===== config.mk =====
export PLATFORM = asap7
export DESIGN_NAME = lsu_ctrl
export DESIGN_NICKNAME = d
export VERILOG_FILES = /design/src/rtl/lsu_ctrl.sv
export SDC_FILE = /design/constraint.sdc
export NUM_CORES = 1
export LEC_CHECK = 0
export ABC_AREA = 1
export BUFFER_PORTS_ARGS = -buffer_cell BUFx3_ASAP7_75t_R
export CAP_MARGIN = 0
export CORE_UTILIZATION = 45
export CORNER = TC
export DETAILED_ROUTE_END_ITERATION = 16
export PLACE_DENSITY = 0.71
export SYNTH_ARGS = -nofsm -noshare
export SYNTH_HDL_FRONTEND = slang
export SYNTH_SLANG_ARGS = --single-unit

===== constraint.sdc =====
# times in ps, capacitances in fF
create_clock -name clk -period 260 [get_ports clk]
set_clock_uncertainty 15 [all_clocks]
set_input_delay 0 -clock clk [delete_from_list [all_inputs] [get_ports clk]]
set_output_delay 0 -clock clk [all_outputs]
set_load 5 [all_outputs]

===== src/rtl/lsu_ctrl.sv =====
// ============================================================================
// lsu_ctrl : single-outstanding load/store unit controller for the MEM stage
// Rev 1.0
// ============================================================================
`default_nettype none

module lsu_ctrl #(
  parameter int TIMEOUT = 64
) (
  input  logic        clk,
  input  logic        rst,
  input  logic        mem_read,
  input  logic        mem_write,
  input  logic [2:0]  mem_funct3,
  input  logic [31:0] mem_addr,
  input  logic [31:0] mem_wdata,
  output logic        dm_req,
  output logic [31:0] dm_addr,
  output logic [3:0]  dm_we,
  output logic [31:0] dm_wdata,
  input  logic        dm_gnt,
  input  logic        dm_rvalid,
  input  logic [31:0] dm_rdata,
  output logic        stall,
  output logic [31:0] ld_data,
  output logic        ld_valid,
  output logic        misalign,
  output logic        bus_err
);

  localparam int            CW       = $clog2(TIMEOUT + 1);
  localparam logic [CW-1:0] TMO_LAST = CW'(TIMEOUT - 1);

  typedef enum logic [1:0] {
    IDLE = 2'd0,
    REQ  = 2'd1,
    WAIT = 2'd2,
    DONE = 2'd3
  } state_t;

  state_t        state, state_nxt;
  logic [CW-1:0] cnt;
  logic          ld_op;
  logic          err_q;
  logic [2:0]    f3_q;
  logic [1:0]    off_q;

  logic          op, fn_w, fn_h, store_bad, addr_bad, acc_start, acc_misalign;
  logic          tmo_hit, abort;
  logic [3:0]    st_we;
  logic [31:0]   st_wdata;

  function automatic logic [31:0] fmt_load(input logic [31:0] w,
                                           input logic [2:0]  f3,
                                           input logic [1:0]  off);
    logic [7:0]  b;
    logic [15:0] h;
    case (off)
      2'd0:    b = w[7:0];
      2'd1:    b = w[15:8];
      2'd2:    b = w[23:16];
      default: b = w[31:24];
    endcase
    h = off[1] ? w[31:16] : w[15:0];
    case (f3)
      3'b000:  fmt_load = {{24{b[7]}}, b};
      3'b100:  fmt_load = {24'd0, b};
      3'b001:  fmt_load = {{16{h[15]}}, h};
      3'b101:  fmt_load = {16'd0, h};
      3'b010:  fmt_load = w;
      default: fmt_load = 32'd0;
    endcase
  endfunction

  // Request decode; a store with an unsupported size is silently dropped.
  always_comb begin
    op           = mem_read | mem_write;
    fn_w         = (mem_funct3 == 3'b010);
    fn_h         = (mem_funct3 == 3'b001) || (mem_funct3 == 3'b101);
    store_bad    = mem_write && !(mem_funct3 == 3'b000 || mem_funct3 == 3'b001 ||
                                  mem_funct3 == 3'b010);
    addr_bad     = (fn_w && (mem_addr[1:0] != 2'b00)) || (fn_h && mem_addr[0]);
    acc_start    = op && !store_bad && !addr_bad;
    acc_misalign = op && !store_bad && addr_bad;
  end

  always_comb begin
    st_we    = 4'b1111;
    st_wdata = mem_wdata;
    case (mem_funct3[1:0])
      2'b00: begin
        st_we    = 4'b0001 << mem_addr[1:0];
        st_wdata = {4{mem_wdata[7:0]}};
      end
      2'b01: begin
        st_we    = 4'b0011 << {mem_addr[1], 1'b0};
        st_wdata = {2{mem_wdata[15:0]}};
      end
      default: ;
    endcase
  end

  always_comb begin
    state_nxt = state;
    stall     = 1'b0;
    dm_req    = 1'b0;
    misalign  = 1'b0;
    bus_err   = 1'b0;
    ld_valid  = 1'b0;
    tmo_hit   = (cnt >= TMO_LAST);
    abort     = 1'b0;
    case (state)
      IDLE: begin
        misalign = acc_misalign;
        if (acc_start) begin
          stall     = 1'b1;
          state_nxt = REQ;
        end
      end
      REQ: begin
        dm_req = 1'b1;
        stall  = 1'b1;
        if (dm_gnt) begin
          state_nxt = ld_op ? WAIT : DONE;
        end else if (tmo_hit) begin
          abort     = 1'b1;
          state_nxt = DONE;
        end
      end
      WAIT: begin
        stall = 1'b1;
        if (dm_rvalid) begin
          state_nxt = DONE;
        end else if (tmo_hit) begin
          abort     = 1'b1;
          state_nxt = DONE;
        end
      end
      default: begin
        ld_valid  = ld_op && !err_q;
        bus_err   = err_q;
        state_nxt = IDLE;
      end
    endcase
    if (rst) begin
      stall    = 1'b0;
      dm_req   = 1'b0;
      misalign = 1'b0;
      bus_err  = 1'b0;
      ld_valid = 1'b0;
    end
  end

  always_ff @(posedge clk) begin
    if (rst) begin
      state    <= IDLE;
      cnt      <= '0;
      ld_op    <= 1'b0;
      err_q    <= 1'b0;
      f3_q     <= 3'd0;
      off_q    <= 2'd0;
      dm_addr  <= 32'd0;
      dm_we    <= 4'd0;
      dm_wdata <= 32'd0;
      ld_data  <= 32'd0;
    end else begin
      state <= state_nxt;
      if (state == IDLE) begin
        cnt <= '0;
      end else if (state == REQ || state == WAIT) begin
        cnt <= cnt + CW'(1);
      end
      if (state == IDLE && acc_start) begin
        dm_addr  <= {mem_addr[31:2], 2'b00};
        dm_we    <= mem_write ? st_we : 4'd0;
        dm_wdata <= mem_write ? st_wdata : 32'd0;
        ld_op    <= !mem_write;
        f3_q     <= mem_funct3;
        off_q    <= mem_addr[1:0];
        err_q    <= 1'b0;
      end
      if (abort) begin
        err_q   <= 1'b1;
        ld_data <= 32'd0;
      end else if (state == WAIT && dm_rvalid) begin
        ld_data <= fmt_load(dm_rdata, f3_q, off_q);
      end
    end
  end

endmodule

`default_nettype wire

===== asap7_excerpts/config.mk =====
# Some lines of asap7/config.mk
# The design's config.mk overrides what is set with ?=.
export DONT_USE_CELLS          = *x1p*_ASAP7* *xp*_ASAP7*
export DONT_USE_CELLS          += SDF* ICG*
export IO_PLACER_H             ?= M4
export IO_PLACER_V             ?= M5
export PLACE_DENSITY ?= 0.60
export MIN_ROUTING_LAYER       ?= M2
export MIN_CLK_ROUTING_LAYER   ?= M4
export MAX_ROUTING_LAYER       ?= M7

===== asap7_excerpts/tech.lef =====
# Some lines of asap7/lef/asap7_tech_1x_201209.lef
LAYER M1
  TYPE ROUTING ;
  DIRECTION VERTICAL ;
  PITCH 0.036 ;
  WIDTH 0.018 ;
END M1
LAYER M2
  TYPE ROUTING ;
  DIRECTION HORIZONTAL ;
  WIDTH 0.018 ;
  PITCH 0.045 0.036 ;
END M2
LAYER M3
  TYPE ROUTING ;
  DIRECTION VERTICAL ;
  PITCH 0.036 ;
  WIDTH 0.018 ;
END M3
LAYER M4
  TYPE ROUTING ;
  DIRECTION HORIZONTAL ;
  PITCH 0.048 ;
  WIDTH 0.024 ;
END M4
LAYER M5
  TYPE ROUTING ;
  DIRECTION VERTICAL ;
  PITCH 0.048 ;
  WIDTH 0.024 ;
END M5
LAYER M6
  TYPE ROUTING ;
  DIRECTION HORIZONTAL ;
  PITCH 0.064 ;
  WIDTH 0.032 ;
END M6
LAYER M7
  TYPE ROUTING ;
  DIRECTION VERTICAL ;
  PITCH 0.064 ;
  WIDTH 0.032 ;
  TYPE ROUTING ;
  DIRECTION VERTICAL ;
END M7
# Some lines of asap7/lef/asap7sc7p5t_28_R_1x_220121a.lef
SITE asap7sc7p5t
  CLASS CORE ;
  SIZE 0.054 BY 0.270 ;
END asap7sc7p5t

===== asap7_excerpts/setRC.tcl =====
# Some lines of asap7/setRC.tcl
# kohm/um and fF/um, for estimates until the routed wires are extracted.
set_layer_rc -layer M2 -resistance 4.62311E-02 -capacitance 1.84542E-01
set_layer_rc -layer M3 -resistance 3.63251E-02 -capacitance 1.53955E-01
set_layer_rc -layer M4 -resistance 2.03083E-02 -capacitance 1.89434E-01
set_layer_rc -layer M5 -resistance 1.93005E-02 -capacitance 1.71593E-01
set_layer_rc -layer M6 -resistance 1.18619E-02 -capacitance 1.76146E-01
set_layer_rc -layer M7 -resistance 1.25311E-02 -capacitance 1.47030E-01
set_wire_rc -signal -resistance 3.23151E-02 -capacitance 1.73323E-01
set_wire_rc -clock -resistance 5.13971E-02 -capacitance 1.44549E-01

===== asap7_excerpts/cells.lib =====
/* An excerpt, not the whole library; the values are those that the flow read. Cells: for some kinds
   of gate, the type with the most total area after synthesis of the first run. Some cells of the
   worst setup path after synthesis of the first run are included. Delay tables are given for some
   arcs of that path. The other tables are samples, cut to their first index points. All files have
   the units and conditions of the first. Other cells, attributes and tables are omitted. */
/* asap7/lib/NLDM/asap7sc7p5t_AO_RVT_TT_nldm_211120.lib.gz */
library (asap7sc7p5t_AO_RVT_TT_nldm_211120) {
  delay_model : table_lookup;
  capacitive_load_unit (1,ff);
  leakage_power_unit : "1pW";
  time_unit : "1ps";
  voltage_unit : "1V";
  nom_temperature : 25;
  nom_voltage : 0.7;
  operating_conditions (PVT_0P7V_25C) {
    process : 1;
    temperature : 25;
    voltage : 0.7;
  }
  lu_table_template (delay_template_7x7_x1) {
    variable_1 : input_net_transition;
    variable_2 : total_output_net_capacitance;
  }
  power_lut_template (power_template_7x7_x1) {
    variable_1 : input_transition_time;
    variable_2 : total_output_net_capacitance;
  }
  cell (AOI21x1_ASAP7_75t_R) {
    area : 0.11664;
    leakage_power () {
      value : 126.959;
    }
    pin (Y) {
      direction : output;
      function : "(!A1 * !B) + (!A2 * !B)";
      timing () {
        related_pin : "A1";
        timing_sense : negative_unate;
        timing_type : combinational;
        cell_rise (delay_template_7x7_x1) {
          index_1 ("5, 10, 20, 40, 80, 160, 320");
          index_2 ("0.36, 0.72, 1.44, 2.88, 5.76, 11.52, 23.04");
          values ( \
            "8.22399, 9.76198, 12.7172, 18.4167, 29.631, 51.928, 96.4664", \
            "9.4793, 11.0027, 13.9756, 19.7324, 31.0021, 53.3398, 97.9314", \
            "11.3523, 13.1862, 16.4899, 22.2574, 33.635, 56.0495, 100.545", \
            "14.0244, 16.2676, 20.1967, 27.066, 38.7575, 61.2457, 105.968", \
            "17.652, 20.5983, 25.655, 34.1031, 48.176, 71.9546, 116.575", \
            "22.6712, 26.352, 33.1994, 44.1674, 61.6613, 90.2957, 138.16", \
            "30.0148, 35.0415, 43.6457, 58.3242, 81.2766, 117.094, 175.025" \
          );
        }
      }
      internal_power () {
        related_pin : "B";
        when : "(!A1 * !A2)";
        rise_power (power_template_7x7_x1) {
          index_1 ("5, 10, 20");
          index_2 ("0.36, 0.72, 1.44");
          values ( \
            "0.253657, 0.257604, 0.26242", \
            "0.247912, 0.252821, 0.257262", \
            "0.24765, 0.247589, 0.24913" \
          );
        }
      }
    }
    pin (A1) {
      direction : input;
      capacitance : 1.11252;
    }
    pin (A2) {
      direction : input;
      capacitance : 0.963289;
    }
    pin (B) {
      direction : input;
      capacitance : 1.13437;
    }
  }
}
/* asap7/lib/NLDM/asap7sc7p5t_INVBUF_RVT_TT_nldm_220122.lib.gz */
library (asap7sc7p5t_INVBUF_RVT_TT_nldm_211120) {
  lu_table_template (delay_template_7x7_x1) {
    variable_1 : input_net_transition;
    variable_2 : total_output_net_capacitance;
  }
  cell (BUFx6f_ASAP7_75t_R) {
    area : 0.1458;
    pin (Y) {
      direction : output;
      function : "A";
      timing () {
        related_pin : "A";
        timing_sense : positive_unate;
        timing_type : combinational;
        cell_fall (delay_template_7x7_x1) {
          index_1 ("5, 10, 20, 40, 80, 160, 320");
          index_2 ("2.88, 5.76, 11.52, 23.04, 46.08, 92.16, 184.32");
          values ( \
            "15.8558, 18.1043, 21.8641, 28.5753, 41.4033, 66.7055, 117.228", \
            "17.6858, 19.9362, 23.7036, 30.4251, 43.2495, 68.5685, 119.083", \
            "21.2604, 23.4789, 27.2467, 33.9522, 46.7578, 72.028, 122.543", \
            "27.2737, 29.6023, 33.501, 40.2615, 53.0502, 78.4474, 128.971", \
            "35.5785, 38.1133, 42.1747, 49.1103, 61.9839, 87.2891, 137.748", \
            "46.8189, 49.6562, 54.0969, 61.3466, 74.2953, 99.6163, 150.213", \
            "62.2754, 65.5446, 70.569, 78.3292, 91.6669, 116.761, 167" \
          );
        }
      }
    }
    pin (A) {
      direction : input;
      capacitance : 1.20287;
    }
  }
  cell (INVx1_ASAP7_75t_R) {
    area : 0.04374;
    leakage_power () {
      value : 51.1588;
    }
    pin (Y) {
      direction : output;
      function : "!A";
    }
    pin (A) {
      direction : input;
      capacitance : 0.619928;
    }
  }
}
/* asap7/lib/NLDM/asap7sc7p5t_OA_RVT_TT_nldm_211120.lib.gz */
library (asap7sc7p5t_OA_RVT_TT_nldm_211120) {
  cell (OAI21x1_ASAP7_75t_R) {
    area : 0.11664;
    leakage_power () {
      value : 140.085;
    }
    pin (Y) {
      direction : output;
      function : "(!A1 * !A2) + (!B)";
    }
    pin (A1) {
      direction : input;
      capacitance : 1.1124;
    }
    pin (A2) {
      direction : input;
      capacitance : 0.952497;
    }
    pin (B) {
      direction : input;
      capacitance : 1.25069;
    }
  }
}
/* asap7/lib/NLDM/asap7sc7p5t_SEQ_RVT_TT_nldm_220123.lib */
library (asap7sc7p5t_SEQ_RVT_TT_nldm_220123) {
  lu_table_template (delay_template_7x7) {
    variable_1 : input_net_transition;
    variable_2 : total_output_net_capacitance;
  }
  power_lut_template (passive_power_template_7x1) {
    variable_1 : input_transition_time;
  }
  cell (DFFHQNx1_ASAP7_75t_R) {
    area : 0.2916;
    leakage_power () {
      value : 229.737;
    }
    pin (QN) {
      direction : output;
      function : "IQN";
      timing () {
        related_pin : "CLK";
        timing_sense : non_unate;
        timing_type : rising_edge;
        cell_fall (delay_template_7x7) {
          index_1 ("5, 10, 20, 40, 80, 160, 320");
          index_2 ("0.72, 1.44, 2.88, 5.76, 11.52, 23.04, 46.08");
          values ( \
            "45.3965, 50.6291, 58.9449, 71.3712, 92.0028, 130.155, 205.035", \
            "47.1353, 52.3665, 60.6831, 73.1098, 93.7363, 131.906, 206.78", \
            "50.4067, 55.6394, 63.9543, 76.3841, 97.0178, 135.181, 210.049", \
            "56.0443, 61.2689, 69.5821, 82.014, 102.663, 140.816, 215.688", \
            "63.7522, 69.0054, 77.3232, 89.7627, 110.403, 148.556, 223.446", \
            "74.2208, 79.4393, 87.7537, 100.194, 120.85, 159.017, 233.905", \
            "88.24, 93.4425, 101.744, 114.199, 134.848, 173.039, 247.907" \
          );
        }
      }
    }
    pin (CLK) {
      direction : input;
      capacitance : 0.474736;
      internal_power () {
        when : "(!D * !QN)";
        fall_power (passive_power_template_7x1) {
          index_1 ("5, 10");
          values ( \
            "0.573837, 0.570405" \
          );
        }
      }
    }
    pin (D) {
      direction : input;
      capacitance : 0.558822;
    }
    ff (IQN,IQNN) {
      clocked_on : "CLK";
      next_state : "!D";
    }
  }
}
/* asap7/lib/NLDM/asap7sc7p5t_SIMPLE_RVT_TT_nldm_211120.lib.gz */
library (asap7sc7p5t_SIMPLE_RVT_TT_nldm_211120) {
  cell (NAND3x1_ASAP7_75t_R) {
    area : 0.16038;
    leakage_power () {
      value : 116.986;
    }
    pin (Y) {
      direction : output;
      function : "(!A) + (!B) + (!C)";
    }
    pin (A) {
      direction : input;
      capacitance : 1.29358;
    }
    pin (B) {
      direction : input;
      capacitance : 1.26033;
    }
    pin (C) {
      direction : input;
      capacitance : 1.208;
    }
  }
}

# The excerpt's cells in the synthesized netlist of the first run
[synth_cell_usage]
columns = ["cell_type", "n", "total_area_um2"]
rows = [
  ["DFFHQNx1", 114, 33.242],
  ["AOI21x1", 146, 17.029],
  ["OAI21x1", 116, 13.530],
  ["NAND3x1", 83, 13.312],
  ["INVx1", 134, 5.861],
  ["BUFx6f", 2, 0.292],
  ["other types (26)", 331, 29.758],
  ["total", 926, 113.024],
]

# Slew, load and delay along the worst setup path after synthesis of the first run
# No wires, ideal clock.
[synth_launch]
path_type = "register to register"
launch_clock_arrival_ps = 0.0
[synth_path_arcs]
columns = ["cell_type", "pins", "edge_in_out", "input_transition_ps", "load_cap_fF", "cell_delay_ps", "out_arrival_ps"]
rows = [
  ["DFFHQNx1", "CLK -> QN", "rise -> fall", 0.0, 3.28, 58.9, 58.9],
  ["BUFx12f", "A -> Y", "fall -> fall", 37.5, 9.28, 28.3, 87.3],
  ["NOR2x1", "A -> Y", "fall -> rise", 11.8, 1.50, 14.6, 101.9],
  ["OAI21x1", "A2 -> Y", "rise -> fall", 18.2, 0.96, 11.5, 113.5],
  ["AOI21x1", "A2 -> Y", "fall -> rise", 20.5, 1.20, 16.3, 129.7],
  ["BUFx6f", "A -> Y", "rise -> rise", 19.4, 9.90, 25.0, 154.7],
  ["AOI21x1", "A2 -> Y", "rise -> fall", 18.9, 7.88, 31.7, 186.4],
  ["BUFx6f", "A -> Y", "fall -> fall", 59.0, 11.13, 37.3, 223.7],
  ["AOI21x1", "A1 -> Y", "fall -> rise", 18.8, 0.56, 12.1, 235.9],
]
[synth_path_end]
arrival_ps = 235.9
required_ps = 224.2
slack_ps = -11.7

==> run summary, run 1 <==
OUTCOME
--------------------------------------------------------------------------------
Result of the run ................................................. finished, violations left
Violated checks ................................................... hold timing, setup timing

SYNTHESIS
--------------------------------------------------------------------------------
Post-Syn Area .....................................................     113 um^2
Synthesized area per cell .........................................   0.122 um^2
Synth Register Bits ...............................................          114
Number of warnings reported in the yosys synthesis log ............            1
Share of the synthesized area in compound gates (AO/OA/AOI/OAI) ...        31.4%
Cell taking the most area after synthesis ......................... DFFHQNx1_ASAP7_75t_R
Yosys top cell area share .........................................        29.4%
Number of standard cells after synthesis ..........................          926
Simple-gate share of the synthesized area .........................        27.7%
Sequential-to-total area share from yosys stat ....................        29.4%
Fraction of the mapped netlist area in adder cells ................           0%
Synth top area cells .............................................. DFFHQNx1_ASAP7_75t_R (29%), AOI21x1_ASAP7_75t_R (15%), OAI21x1_ASAP7_75t_R (12%), NAND3x1_ASAP7_75t_R (12%), NAND2x1_ASAP7_75t_R (6.8%)
Distinct cells, synth .............................................           32
Combinational family with the most area after synthesis ........... compound AO/OA/AOI/OAI gates
Share of the synthesized netlist area taken by xor and xnor gates .       0.284%

CRITICAL PATH
--------------------------------------------------------------------------------
Data arrival at the endpoint of the critical path .................       277 ps
Count of cell instances traversed by the critical path ............            6
Family with the most delay on the worst path ...................... simple AND/OR/NAND/NOR gates
Worst setup slack for register-to-register paths ..................       -11 ps
CP cell instances ................................................. BUFx3 > AND2x4 > BUFx6f > AND3x1 > AND3x1 > BUFx3
Worst Path Buf+Inv ................................................            3
Reg2Reg Depth .....................................................            9
Required @ worst endpoint .........................................       245 ps
CP startpoint kind ................................................     register
CP max-delay cell ................................................. DFFHQNx1_ASAP7_75t_R
Slowest stage delay, CP ...........................................        56 ps
Kind of critical path .............................................      reg2out
Endpoint kind of the worst setup timing path ...................... primary output
Largest fanout of any net on the critical path ....................            3

POWER AND IR DROP
--------------------------------------------------------------------------------
Switching power of the nets .......................................       621 uW
Max VDD drop ......................................................      6150 uV
P_int .............................................................      1430 uW
Power density of the placed cells ................................. 11600 nW/um^2
Portion of total power attributed to combinational logic ..........        31.9%
Switching part of the total .......................................        30.3%
Seq pwr share .....................................................        27.9%
PnR Total Power ...................................................      2050 uW
Part of the power in the clock network ............................        40.2%
Leakage component of the power ....................................     0.176 uW

FINISH
--------------------------------------------------------------------------------
Non-filler cells in the finished layout ...........................         1708
Number of nets in the final layout ................................         1684
Ant. Diodes .......................................................            0
Utilization after layout ..........................................        71.7%
Syn-to-layout area delta ..........................................        57.1%
Fraction of layout instances using a drive strength above 1 .......        53.1%
Fill cell count ...................................................         1083

STA
--------------------------------------------------------------------------------
Final setup fails .................................................           30
Sum Neg Setup Slack ...............................................      -190 ps
Setup repair after global routing missed its margin ...............         true
Number of endpoints with negative hold slack in the final report ..            1
Post-route minimum period .........................................       292 ps
Pins Over Slew Limit ..............................................            0
Maximum operating frequency .......................................     3420 MHz
Worst Tran Pin Value ..............................................       152 ps
Max-slew headroom .................................................        52.4%
PnR worst setup slack .............................................     -32.4 ps
Share of the clock period used by the worst path ..................         112%
Worst Hold Slack ..................................................   -0.0644 ps

ROUTE
--------------------------------------------------------------------------------
Detail-routed via count per cell ..................................         6.31
DRC violation count after routing .................................            0
DR iter-0 viols ...................................................          195
WL final ..........................................................      3310 um
Number of detailed-routing iterations run before antenna repair ...            4
Count of vias placed by the detailed router .......................        10769
Remaining antenna violation count after routing ...................            0
Routed WL per cell ................................................      1.94 um

GLOBAL ROUTE
--------------------------------------------------------------------------------
Grt total ovfl ....................................................            0
Global-route wire length before repair ............................      4610 um
Overall Global Routing Usage ......................................        11.0%
Maximum number of pins on one net before global-route repair ......           57
Number of global-route vias before repair .........................         9430

PLACE
--------------------------------------------------------------------------------
GPL Wtd Cong ......................................................        0.572
Count of buffers inserted at the top-level ports ..................          207
Placed Cells incl. Taps ...........................................         1229
Final HPWL DP .....................................................      1970 um

CLOCK NETWORK
--------------------------------------------------------------------------------
Clock transition at the registers of the reported paths ...........        14 ps
Clock insertion delay at the later pin of the skew report .........        83 ps
TritonCTS buffer count ............................................           17
CTS H-Tree Depth ..................................................            4
Clock root buffer master .......................................... BUFx4_ASAP7_75t_R
Clock tree from TritonCTS .........................................         done
Count of clock tree sinks .........................................          114
Largest buffer count on any clock path ............................            2

WORST HOLD PATH
--------------------------------------------------------------------------------
Min-delay worst type ..............................................       in2reg
Worst hold path stage count .......................................            8

DIE
--------------------------------------------------------------------------------
Core Rows .........................................................           58
Die Span Y ........................................................      17.8 um
Die span in x .....................................................      17.8 um
IO Count ..........................................................          210
Area of the core ..................................................     248 um^2
Overall die area ..................................................     319 um^2
Starting utilization of the core area .............................        45.6%

RUN
--------------------------------------------------------------------------------
MaxCap Viol Count .................................................            0

[worst paths after layout]
| check | start | endpoint |
|---|---|---|
| max reg2reg | state[0] | ld_data[3] |
| min | dm_rdata[8] | ld_data[8] |
| max | state[0] | misalign |
| min reg2reg | cnt[5] | cnt[5] |
[layer usage]
layer / wire (um) / global-route usage [%] / part of all wire [%] / vias to the layer above
M2: 1110 / 24.2 / 34 / 5678
M7: 0 / 0 / 0 / -
M5: 100 / 2.28 / 3.0 / 0
M1: - / - / - / 4295
M6: 0 / 0 / 0 / 0
M4: 330 / 3.80 / 10 / 119
M3: 1760 / 23.1 / 53 / 677
[cell type report]
type | instances | area (um^2) | share of cell area, %
repair buffers | 707 | 58.8 | 33.1
inverters | 141 | 6.43 | 3.62
flip-flops and latches | 114 | 33.2 | 18.7
clock buffers | 29 | 7.04 | 3.97
well taps | 116 | 3.38 | 1.90
tie cells | 2 | 0.0875 | 0.0493
multi-input cells | 596 | 68.3 | 38.5
clock inverters | 3 | 0.277 | 0.156
[tightest hold or removal path, cell delays in order]
cell	delay, ps
BUFx2_ASAP7_75t_R	15
BUFx2_ASAP7_75t_R	17
BUFx3_ASAP7_75t_R	16
BUFx2_ASAP7_75t_R	19
NAND2x1_ASAP7_75t_R	12
NAND3x1_ASAP7_75t_R	9
AOI21x1_ASAP7_75t_R	11
NOR2x1_ASAP7_75t_R	11
[cell usage in the layout, fill, tap and decap left out]
master / netlist / routed
NOR2x2_ASAP7_75t_R: 1 / 5
OA211x2_ASAP7_75t_R: 1 / 1
NOR3x1_ASAP7_75t_R: 5 / 5
BUFx24_ASAP7_75t_R: 0 / 6
INVx2_ASAP7_75t_R: 6 / 6
BUFx10_ASAP7_75t_R: 0 / 21
BUFx4_ASAP7_75t_R: 3 / 2
AND2x2_ASAP7_75t_R: 42 / 39
BUFx3_ASAP7_75t_R: 13 / 257
INVx3_ASAP7_75t_R: 1 / 5
AND4x1_ASAP7_75t_R: 1 / 1
AND5x1_ASAP7_75t_R: 1 / 1
OR3x1_ASAP7_75t_R: 4 / 4
OA21x2_ASAP7_75t_R: 30 / 30
NAND3x1_ASAP7_75t_R: 83 / 83
INVx1_ASAP7_75t_R: 134 / 130
TIELOx1_ASAP7_75t_R: 1 / 2
BUFx4f_ASAP7_75t_R: 8 / 3
BUFx12f_ASAP7_75t_R: 1 / 7
AOI21x1_ASAP7_75t_R: 146 / 146
INVx5_ASAP7_75t_R: 0 / 3
OAI21x1_ASAP7_75t_R: 116 / 116
XOR2x2_ASAP7_75t_R: 1 / 1
NAND2x2_ASAP7_75t_R: 0 / 15
BUFx2_ASAP7_75t_R: 46 / 413
NOR2x1_ASAP7_75t_R: 50 / 46
NAND2x1_ASAP7_75t_R: 88 / 73
XNOR2x2_ASAP7_75t_R: 1 / 1
OAI22x1_ASAP7_75t_R: 1 / 1
AO21x1_ASAP7_75t_R: 16 / 16
AOI211x1_ASAP7_75t_R: 1 / 1
DFFHQNx1_ASAP7_75t_R: 114 / 114
BUFx6f_ASAP7_75t_R: 2 / 27
AND3x1_ASAP7_75t_R: 7 / 7
AND2x4_ASAP7_75t_R: 0 / 3
OR2x2_ASAP7_75t_R: 1 / 1
[cell families (layout without fill, tap and decap cells)]
kind of cell | after synthesis | count (layout)
AOI/OAI and AO/OA | 311 | 311
xor gates and xnor gates | 2 | 2
buffers and inverters | 215 | 880
DFF | 114 | 114
other | 1 | 2
and+or+nand+nor | 283 | 283
[power by group through the flow]
stage | sequential, uW | clock [uW] | combinational (uW)
finish | 573 | 825 | 656
global route | 573 | 848 | 679
CTS | 573 | 829 | 577
detailed placement | 589 | 0 | 495
global placement | 589 | 0 | 493
floorplan | 588 | 0 | 372
[Yosys cell counts]
| master | n |
|---|---|
| INVx3_ASAP7_75t_R | 1 |
| OA21x2_ASAP7_75t_R | 30 |
| AO21x1_ASAP7_75t_R | 16 |
| OAI21x1_ASAP7_75t_R | 116 |
| INVx2_ASAP7_75t_R | 6 |
| AND2x2_ASAP7_75t_R | 42 |
| XNOR2x2_ASAP7_75t_R | 1 |
| AND4x1_ASAP7_75t_R | 1 |
| AND3x1_ASAP7_75t_R | 7 |
| TIELOx1_ASAP7_75t_R | 1 |
| OA211x2_ASAP7_75t_R | 1 |
| XOR2x2_ASAP7_75t_R | 1 |
| NAND2x1_ASAP7_75t_R | 88 |
| OR3x1_ASAP7_75t_R | 4 |
| BUFx4f_ASAP7_75t_R | 8 |
| BUFx12f_ASAP7_75t_R | 1 |
| BUFx6f_ASAP7_75t_R | 2 |
| NOR2x2_ASAP7_75t_R | 1 |
| OAI22x1_ASAP7_75t_R | 1 |
| NOR2x1_ASAP7_75t_R | 50 |
| NOR3x1_ASAP7_75t_R | 5 |
| AND5x1_ASAP7_75t_R | 1 |
| AOI211x1_ASAP7_75t_R | 1 |
| BUFx3_ASAP7_75t_R | 13 |
| BUFx5_ASAP7_75t_R | 1 |
| DFFHQNx1_ASAP7_75t_R | 114 |
| BUFx2_ASAP7_75t_R | 46 |
| BUFx4_ASAP7_75t_R | 3 |
| INVx1_ASAP7_75t_R | 134 |
| OR2x2_ASAP7_75t_R | 1 |
| NAND3x1_ASAP7_75t_R | 83 |
| AOI21x1_ASAP7_75t_R | 146 |
[metrics by stage]
stage                     area [um^2]  setup WS, ps  hold WS, ps
after floorplan                   113         -9.17        -6.21
after global placement            134          9.57         13.5
after detailed placement          134          5.80         13.4
after CTS                         162         -32.3        -42.3
after global routing              178         -41.1       -0.637
final                             178         -32.4      -0.0644
[sequential cells by signal, summed over array words and instances, names as in the netlist, 2 cells and up]
register,cells
state,2
cnt,7
dm_wdata,32
ld_data,32
f3_q,3
dm_we,4
dm_addr,30
off_q,2
[repair_timing]
item                                    in CTS  in global routing
pin swaps                                    2                 19
gates cloned                                 0                  4
setup buffers                                9                 22
endpoints found under the hold margin      114                 68
resized for setup                           10                 47
hold buffers                               255                159
endpoints found under the setup margin       4                 66
Note: power is estimated with default switching activity, not from simulation.
==> run 2, diff against run 1 <==
--- a/config.mk
+++ b/config.mk
@@ -8,10 +8,11 @@
 export ABC_AREA = 1
 export BUFFER_PORTS_ARGS = -buffer_cell BUFx3_ASAP7_75t_R
 export CAP_MARGIN = 0
-export CORE_UTILIZATION = 45
+export CORE_UTILIZATION = 50
 export CORNER = TC
 export DETAILED_ROUTE_END_ITERATION = 16
-export PLACE_DENSITY = 0.71
+export PLACE_DENSITY = 0.78
+export SLEW_MARGIN = 20
 export SYNTH_ARGS = -nofsm -noshare
 export SYNTH_HDL_FRONTEND = slang
 export SYNTH_SLANG_ARGS = --single-unit
==> run 2 against run 1 <==
Effect of this change:
- the run still ends with hold timing, setup timing unresolved
- flip-flop and latch count is the same
- critical path depth rose by 1
- wire length increased by 6.5%
- clock power is 20% lower
- worst setup slack worse by 1.9 ps
- global-route usage up 1.4 points
- largest power group is now combinational logic
- combinational power up 5.8%
- sequential power barely moved
- final cell count is 0.23% lower
- first-iteration DRC count grew 0.51%
- non-clock buffer count is 2 higher
==> run summary, run 2 (synthesis gave the netlist of run 1 again) <==
OUTCOME
-------------------------------------------------------------------------------
Result of the run ................................................ finished, violations left
Violated checks .................................................. hold timing, setup timing

ROUTE
-------------------------------------------------------------------------------
Detail-routed via count per cell .................................         6.56   +4.1%
Routed wl M3 .....................................................      1940 um   +9.9%
Remaining antenna violation count after routing ..................            0   unchanged
WL final .........................................................      3520 um   +6.5%
Highest routing layer actually used ..............................           M5
DRC violation count after routing ................................            0   unchanged
Count of vias placed by the detailed router ......................        11182   +3.8%
M4 routed wirelength .............................................       365 um   +11%
DR iter-0 viols ..................................................          196   +0.51%
Number of detailed-routing iterations run before antenna repair ..            3   -1
Routed WL per cell ...............................................      2.07 um   +6.8%
Routed length on M2 ..............................................      1090 um   -1.6%

PLACE
-------------------------------------------------------------------------------
Final HPWL DP ....................................................      1920 um   -2.7%
GPL Wtd Cong .....................................................        0.573   +0.16%
Count of buffers inserted at the top-level ports .................          207   unchanged

POWER AND IR DROP
-------------------------------------------------------------------------------
PnR Total Power ..................................................      1930 uW   -6.1%
Max VDD drop .....................................................      5080 uV   -17%
Power density of the placed cells ................................ 10700 nW/um^2   -7.1%
Leakage component of the power ...................................     0.177 uW   +0.62%

CRITICAL PATH
-------------------------------------------------------------------------------
Endpoint kind of the worst setup timing path ..................... primary output
Required @ worst endpoint ........................................       245 ps   about the same
Kind of critical path ............................................      reg2out
Worst setup slack for register-to-register paths .................       -20 ps   -9 ps
CP startpoint kind ...............................................     register
Largest fanout of any net on the critical path ...................            5   +2
Critical Path Source .............................................     state[1]
Reg2Reg Depth ....................................................           10   +1
Data arrival at the endpoint of the critical path ................       279 ps   +2 ps
End of the worst register-to-register path .......................  ld_data[27]
Origin of the critical flop-to-flop path .........................     state[1]

CLOCK NETWORK
-------------------------------------------------------------------------------
Clock transition at the registers of the reported paths ..........        15 ps   about the same
TritonCTS buffer count ...........................................           17   unchanged
Largest buffer count on any clock path ...........................            2   unchanged
Clock insertion delay at the later pin of the skew report ........        83 ps   about the same
Clock tree from TritonCTS ........................................         done
CTS H-Tree Depth .................................................            4   unchanged
Clock root buffer master ......................................... BUFx4_ASAP7_75t_R
Count of clock tree sinks ........................................          114   unchanged

GLOBAL ROUTE
-------------------------------------------------------------------------------
Global-route wire length before repair ...........................      4660 um   +1.0%
Maximum number of pins on one net before global-route repair .....           58   +1.8%
Number of global-route vias before repair ........................         9676   +2.6%
Grt total ovfl ...................................................            0   unchanged
Overall Global Routing Usage .....................................        12.4%   +1.4 points

STA
-------------------------------------------------------------------------------
Maximum operating frequency ......................................     3400 MHz   -0.66%
Worst Tran Pin Value .............................................       182 ps   +30.0 ps
Setup repair after global routing missed its margin ..............         true
Number of endpoints with negative hold slack in the final report .            1   unchanged
Share of the clock period used by the worst path .................         113%   +0.75 points
Worst Hold Slack .................................................    -0.212 ps   -0.147 ps
Final setup fails ................................................           39   +30%
Max-slew headroom ................................................        43.0%   -9.4 points
Post-route minimum period ........................................       294 ps   +1.95 ps
PnR worst setup slack ............................................     -34.4 ps   -1.95 ps
Pins Over Slew Limit .............................................            0   unchanged
Sum Neg Setup Slack ..............................................      -233 ps   -43.0 ps

DIE
-------------------------------------------------------------------------------
Overall die area .................................................     290 um^2   -8.9%
Starting utilization of the core area ............................        50.9%   +5.3 points
Area of the core .................................................     222 um^2   -10%
Die span in x ....................................................      17.0 um   -4.6%
Die Span Y .......................................................      17.0 um   -4.6%
IO Count .........................................................          210   unchanged
Core Rows ........................................................           55   -5.2%

FINISH
-------------------------------------------------------------------------------
Syn-to-layout area delta .........................................        58.8%
Fraction of layout instances using a drive strength above 1 ......        53.7%   +0.56 points
Largest registers ................................................ dm_wdata (32), ld_data (32), dm_addr (30)
Most frequent cells in the layout ................................ BUFx2_ASAP7_75t_R (415), BUFx3_ASAP7_75t_R (251), AOI21x1_ASAP7_75t_R (146), INVx1_ASAP7_75t_R (130), OAI21x1_ASAP7_75t_R (116)
Utilization after layout .........................................        80.8%   +9.1 points
Commonest non-fill, non-tap cell in the layout ................... BUFx2_ASAP7_75t_R
Ant. Diodes ......................................................            0   unchanged
Number of nets in the final layout ...............................         1686   +0.12%

WORST HOLD PATH
-------------------------------------------------------------------------------
Hold Startpoint .................................................. mem_addr[28]
Min-delay worst type .............................................       in2reg
Worst hold path stage count ......................................            7   -1
Worst Hold End ...................................................  dm_addr[28]

RUN
-------------------------------------------------------------------------------
MaxCap Viol Count ................................................            0   unchanged

==> run 2: stage by stage <==
stage / area [um^2] / setup slack, ps / std cells
floorplan: 113 / -9.17 / 927
global placement: 134 / 6.51 / 1221
CTS: 160 / -34.4 / 1512
global route: 179 / -44.2 / 1704
detailed placement: 134 / 4.74 / 1221
finish: 179 / -34.4 / 1704
==> run 2: worst max-delay path: stages (launching register included) <==
cell and delay, ps:
DFFHQNx1_ASAP7_75t_R 56, BUFx3_ASAP7_75t_R 24, AND2x4_ASAP7_75t_R 22, BUFx3_ASAP7_75t_R 22, INVx6_ASAP7_75t_R 9, BUFx12f_ASAP7_75t_R 17, OA21x2_ASAP7_75t_R 24, BUFx6f_ASAP7_75t_R 20
==> run 2: worst max-delay path by stage <==
| stage | endpoint | slack (ps) |
|---|---|---|
| 2_1_floorplan | ld_data[21] | -9 |
| 3_3_place_gp | ld_data[28] | 7 |
| 3_5_place_dp | ld_data[28] | 5 |
| 4_1_cts | misalign | -34 |
| 5_1_grt | stall | -44 |
| 6_report | stall | -34 |
==> run 2: final cells by class <==
type | count | area (um^2)
clock buffers | 21 | 4.65
clock inverters | 11 | 1.25
fillers | 841 | 42.7
inverters | 141 | 6.46
multi-input cells | 596 | 69.9
flip-flops and latches | 114 | 33.2
well taps | 110 | 3.21
tie cells | 2 | 0.0875
repair buffers | 709 | 60.6
==> run 2: timing repair <==
item / in CTS / in global routing
hold buffers: 254 / 165
hold endpoints to repair: 114 / 75
gates resized for setup: 10 / 72
setup buffers: 5 / 25
pin swaps: 1 / 24
gates cloned: 0 / 7
endpoints found under the setup margin: 4 / 68
==> run 2: where the power goes <==
part	switching [uW]	internal, uW
logic	387	308
clock network	261	400
registers	10.8	562
==> run 2: per-layer routing <==
layer / global-route usage (%) / vias to the layer above
M1: - / 4286
M2: 25.9 / 5931
M3: 26.8 / 824
M4: 4.34 / 141
M5: 2.94 / 0
M6: 0 / 0
M7: 0 / -
==> run 3, diff against run 2 <==
--- a/config.mk
+++ b/config.mk
@@ -8,10 +8,10 @@
 export ABC_AREA = 1
 export BUFFER_PORTS_ARGS = -buffer_cell BUFx3_ASAP7_75t_R
 export CAP_MARGIN = 0
-export CORE_UTILIZATION = 50
+export CORE_UTILIZATION = 59
 export CORNER = TC
 export DETAILED_ROUTE_END_ITERATION = 16
-export PLACE_DENSITY = 0.78
+export PLACE_DENSITY = 0.86
 export SLEW_MARGIN = 20
 export SYNTH_ARGS = -nofsm -noshare
 export SYNTH_HDL_FRONTEND = slang
==> constraint.sdc (replaced) <==
# times in ps, capacitances in fF
create_clock -name clk -period 355 [get_ports clk]
set_clock_uncertainty 15 [all_clocks]
set_input_delay 0 -clock clk [delete_from_list [all_inputs] [get_ports clk]]
set_output_delay 0 -clock clk [all_outputs]
set_load 5 [all_outputs]
==> run 3 against run 2 <==
Effect of this change:
- the flow now finishes without violations
- first-iteration DRC count is 25% higher
- global-route usage up 2.0 points
- non-clock buffer count shrank 17
- clock-buffer cell count increased by 6
- cell area is 5.3% lower
- flip-flop and latch count is the same
- utilization rose by 11 points
- hold slack improved by 2.0 ps
- highest routed layer is now M6
==> run summary, run 3 (synthesis gave the netlist of run 1 again) <==
PLACE
-------------------------------------------------------------------------------
Placement-stage cell area ........................................     130 um^2   -3.0%
GPL Wtd Cong .....................................................        0.587   +2.6%
Final HPWL DP ....................................................      1830 um   -4.5%
Placed Cells incl. Taps ..........................................         1185   -2.9%
Count of buffers inserted at the top-level ports .................          207   unchanged
Setup WS pre-CTS .................................................      45.2 ps   +40.4 ps

DIE
-------------------------------------------------------------------------------
Area of the core .................................................     186 um^2   -16%
Starting utilization of the core area ............................        60.8%   +9.9 points
Overall die area .................................................     251 um^2   -14%
Die span in x ....................................................      15.8 um   -7.0%
IO Count .........................................................          210   unchanged
Die Span Y .......................................................      15.8 um   -7.0%
Core Rows ........................................................           50   -9.1%

CLOCK NETWORK
-------------------------------------------------------------------------------
Clock insertion delay at the later pin of the skew report ........        83 ps   about the same
Largest buffer count on any clock path ...........................            2   unchanged
Clock transition at the registers of the reported paths ..........        14 ps   about the same
Clock tree from TritonCTS ........................................         done
CTS H-Tree Depth .................................................            4   unchanged
Clock root buffer master ......................................... BUFx4_ASAP7_75t_R
TritonCTS buffer count ...........................................           17   unchanged
Count of clock tree sinks ........................................          114   unchanged

POWER AND IR DROP
-------------------------------------------------------------------------------
Power density of the placed cells ................................ 7890 nW/um^2   -27%
Max VDD drop .....................................................      3450 uV   -32%
Leakage component of the power ...................................     0.169 uW   -4.8%

FINISH
-------------------------------------------------------------------------------
Area occupied by registers .......................................    33.3 um^2   about the same
Non-filler cells in the finished layout ..........................         1677   -1.6%
Fraction of layout instances using a drive strength above 1 ......        51.4%   -2.3 points
Largest registers ................................................ dm_wdata (32), ld_data (32), dm_addr (30)
Utilization after layout .........................................        91.4%   +11 points
Fill cell count ..................................................          493   -41%
Number of nets in the final layout ...............................         1669   -1.0%
Commonest non-fill, non-tap cell in the layout ................... BUFx2_ASAP7_75t_R
Ant. Diodes ......................................................            0   unchanged
Most frequent cells in the layout ................................ BUFx2_ASAP7_75t_R (455), BUFx3_ASAP7_75t_R (230), AOI21x1_ASAP7_75t_R (146), INVx1_ASAP7_75t_R (133), OAI21x1_ASAP7_75t_R (116)
Summed area of non-filler cells in the final layout ..............     170 um^2   -5.3%
Area of the multi-input gates ....................................    67.1 um^2   -4.0%
Syn-to-layout area delta .........................................        50.3%

GLOBAL ROUTE
-------------------------------------------------------------------------------
Grt total ovfl ...................................................            0   unchanged
Overall Global Routing Usage .....................................        14.3%   +2.0 points
Maximum number of pins on one net before global-route repair .....           71   +22%
Number of global-route vias before repair ........................         9660   -0.17%
Global-route wire length before repair ...........................      4620 um   -0.84%

CRITICAL PATH
-------------------------------------------------------------------------------
Kind of critical path ............................................      reg2reg
Data arrival at the endpoint of the critical path ................       407 ps   +128 ps
CP startpoint kind ...............................................     register
Largest fanout of any net on the critical path ...................            7   +2
Endpoint kind of the worst setup timing path .....................     register
Origin of the critical flop-to-flop path .........................     state[0]
Required @ worst endpoint ........................................       410 ps   +165 ps
Critical Path Source .............................................     state[0]

WORST HOLD PATH
-------------------------------------------------------------------------------
Hold Startpoint .................................................. mem_addr[25]
Min-delay worst type .............................................       in2reg

STA
-------------------------------------------------------------------------------
Pins Over Slew Limit .............................................            0   unchanged
Max-slew headroom ................................................        34.8%   -8.2 points
Share of the clock period used by the worst path .................        99.2%
Worst Hold Slack .................................................      1.81 ps   +2.02 ps
Final setup fails ................................................            0   -100%
Worst Tran Pin Value .............................................       209 ps   +26.1 ps
Maximum operating frequency ......................................     2840 MHz
Post-route minimum period ........................................       352 ps
PnR worst setup slack ............................................      2.66 ps   +37.0 ps
Number of endpoints with negative hold slack in the final report .            0   -1

ROUTE
-------------------------------------------------------------------------------
DR iter-0 viols ..................................................          245   +25%
Number of detailed-routing iterations run before antenna repair ..            4   +1
Detail-routed via count per cell .................................         7.07   +7.8%
Remaining antenna violation count after routing ..................            0   unchanged
DRC violation count after routing ................................            0   unchanged
Routed WL per cell ...............................................      2.42 um   +17%
Count of vias placed by the detailed router ......................        11860   +6.1%
WL final .........................................................      4060 um   +15%

OUTCOME
-------------------------------------------------------------------------------
Result of the run ................................................ finished, final reports clean

RUN
-------------------------------------------------------------------------------
MaxCap Viol Count ................................................            0   unchanged

run 3: cell type report:
class / count / area share (%)
flip-flops and latches: 114 / 19.6
clock inverters: 5 / 0.232
tie cells: 2 / 0.0515
repair buffers: 692 / 32.2
inverters: 141 / 3.72
clock buffers: 27 / 2.96
multi-input cells: 596 / 39.5
well taps: 100 / 1.72
run 3: worst max-delay path: stages (launching register included):
cell and delay, ps:
DFFHQNx1_ASAP7_75t_R 65, BUFx3_ASAP7_75t_R 27, INVx1_ASAP7_75t_R 14, NAND2x1_ASAP7_75t_R 28, OAI22x1_ASAP7_75t_R 19, BUFx2_ASAP7_75t_R 25
AOI21x1_ASAP7_75t_R 37, BUFx3_ASAP7_75t_R 30, BUFx3_ASAP7_75t_R 25, OAI21x1_ASAP7_75t_R 16, NOR2x1_ASAP7_75t_R 15, BUFx2_ASAP7_75t_R 19
run 3: routing by layer:
layer  global-route usage [%]  vias up  wire (um)
M5                       4.41        2        263
M1                          -     4265          -
M2                       28.8     6162       1100
M6                          0        0          2
M7                          0        -          0
M4                       5.60      256        480
M3                       30.8     1175       2210
run 3: where the power goes:
group	switching [uW]	internal (uW)	total [uW]
Combinational	270	182	451
Clock	176	291	467
Sequential	10.1	412	422
Total	455	885	1340
run 3: stage by stage:
stage	total power, uW	TNS [ps]
2_1_floorplan	703	0
6_report	1340	0
3_3_place_gp	771	0
4_1_cts	1270	0
3_5_place_dp	773	0
5_1_grt	1360	-25.6
run 3: worst paths after layout:
check                      to  slack [ps]  cells after the start
setup / recovery   ld_data[4]           3                     11
hold reg to reg        cnt[5]          36                      1
hold / removal    dm_addr[25]           2                      7
setup reg to reg   ld_data[4]           3                     11
run 3: repair_timing:
item                                    4_1_cts  5_1_grt
pin swaps                                     0        3
endpoints found under the setup margin        1       24
setup buffers                                 0        7
resized for setup                             2        5
endpoints found under the hold margin       111       98
hold buffers                                245      208
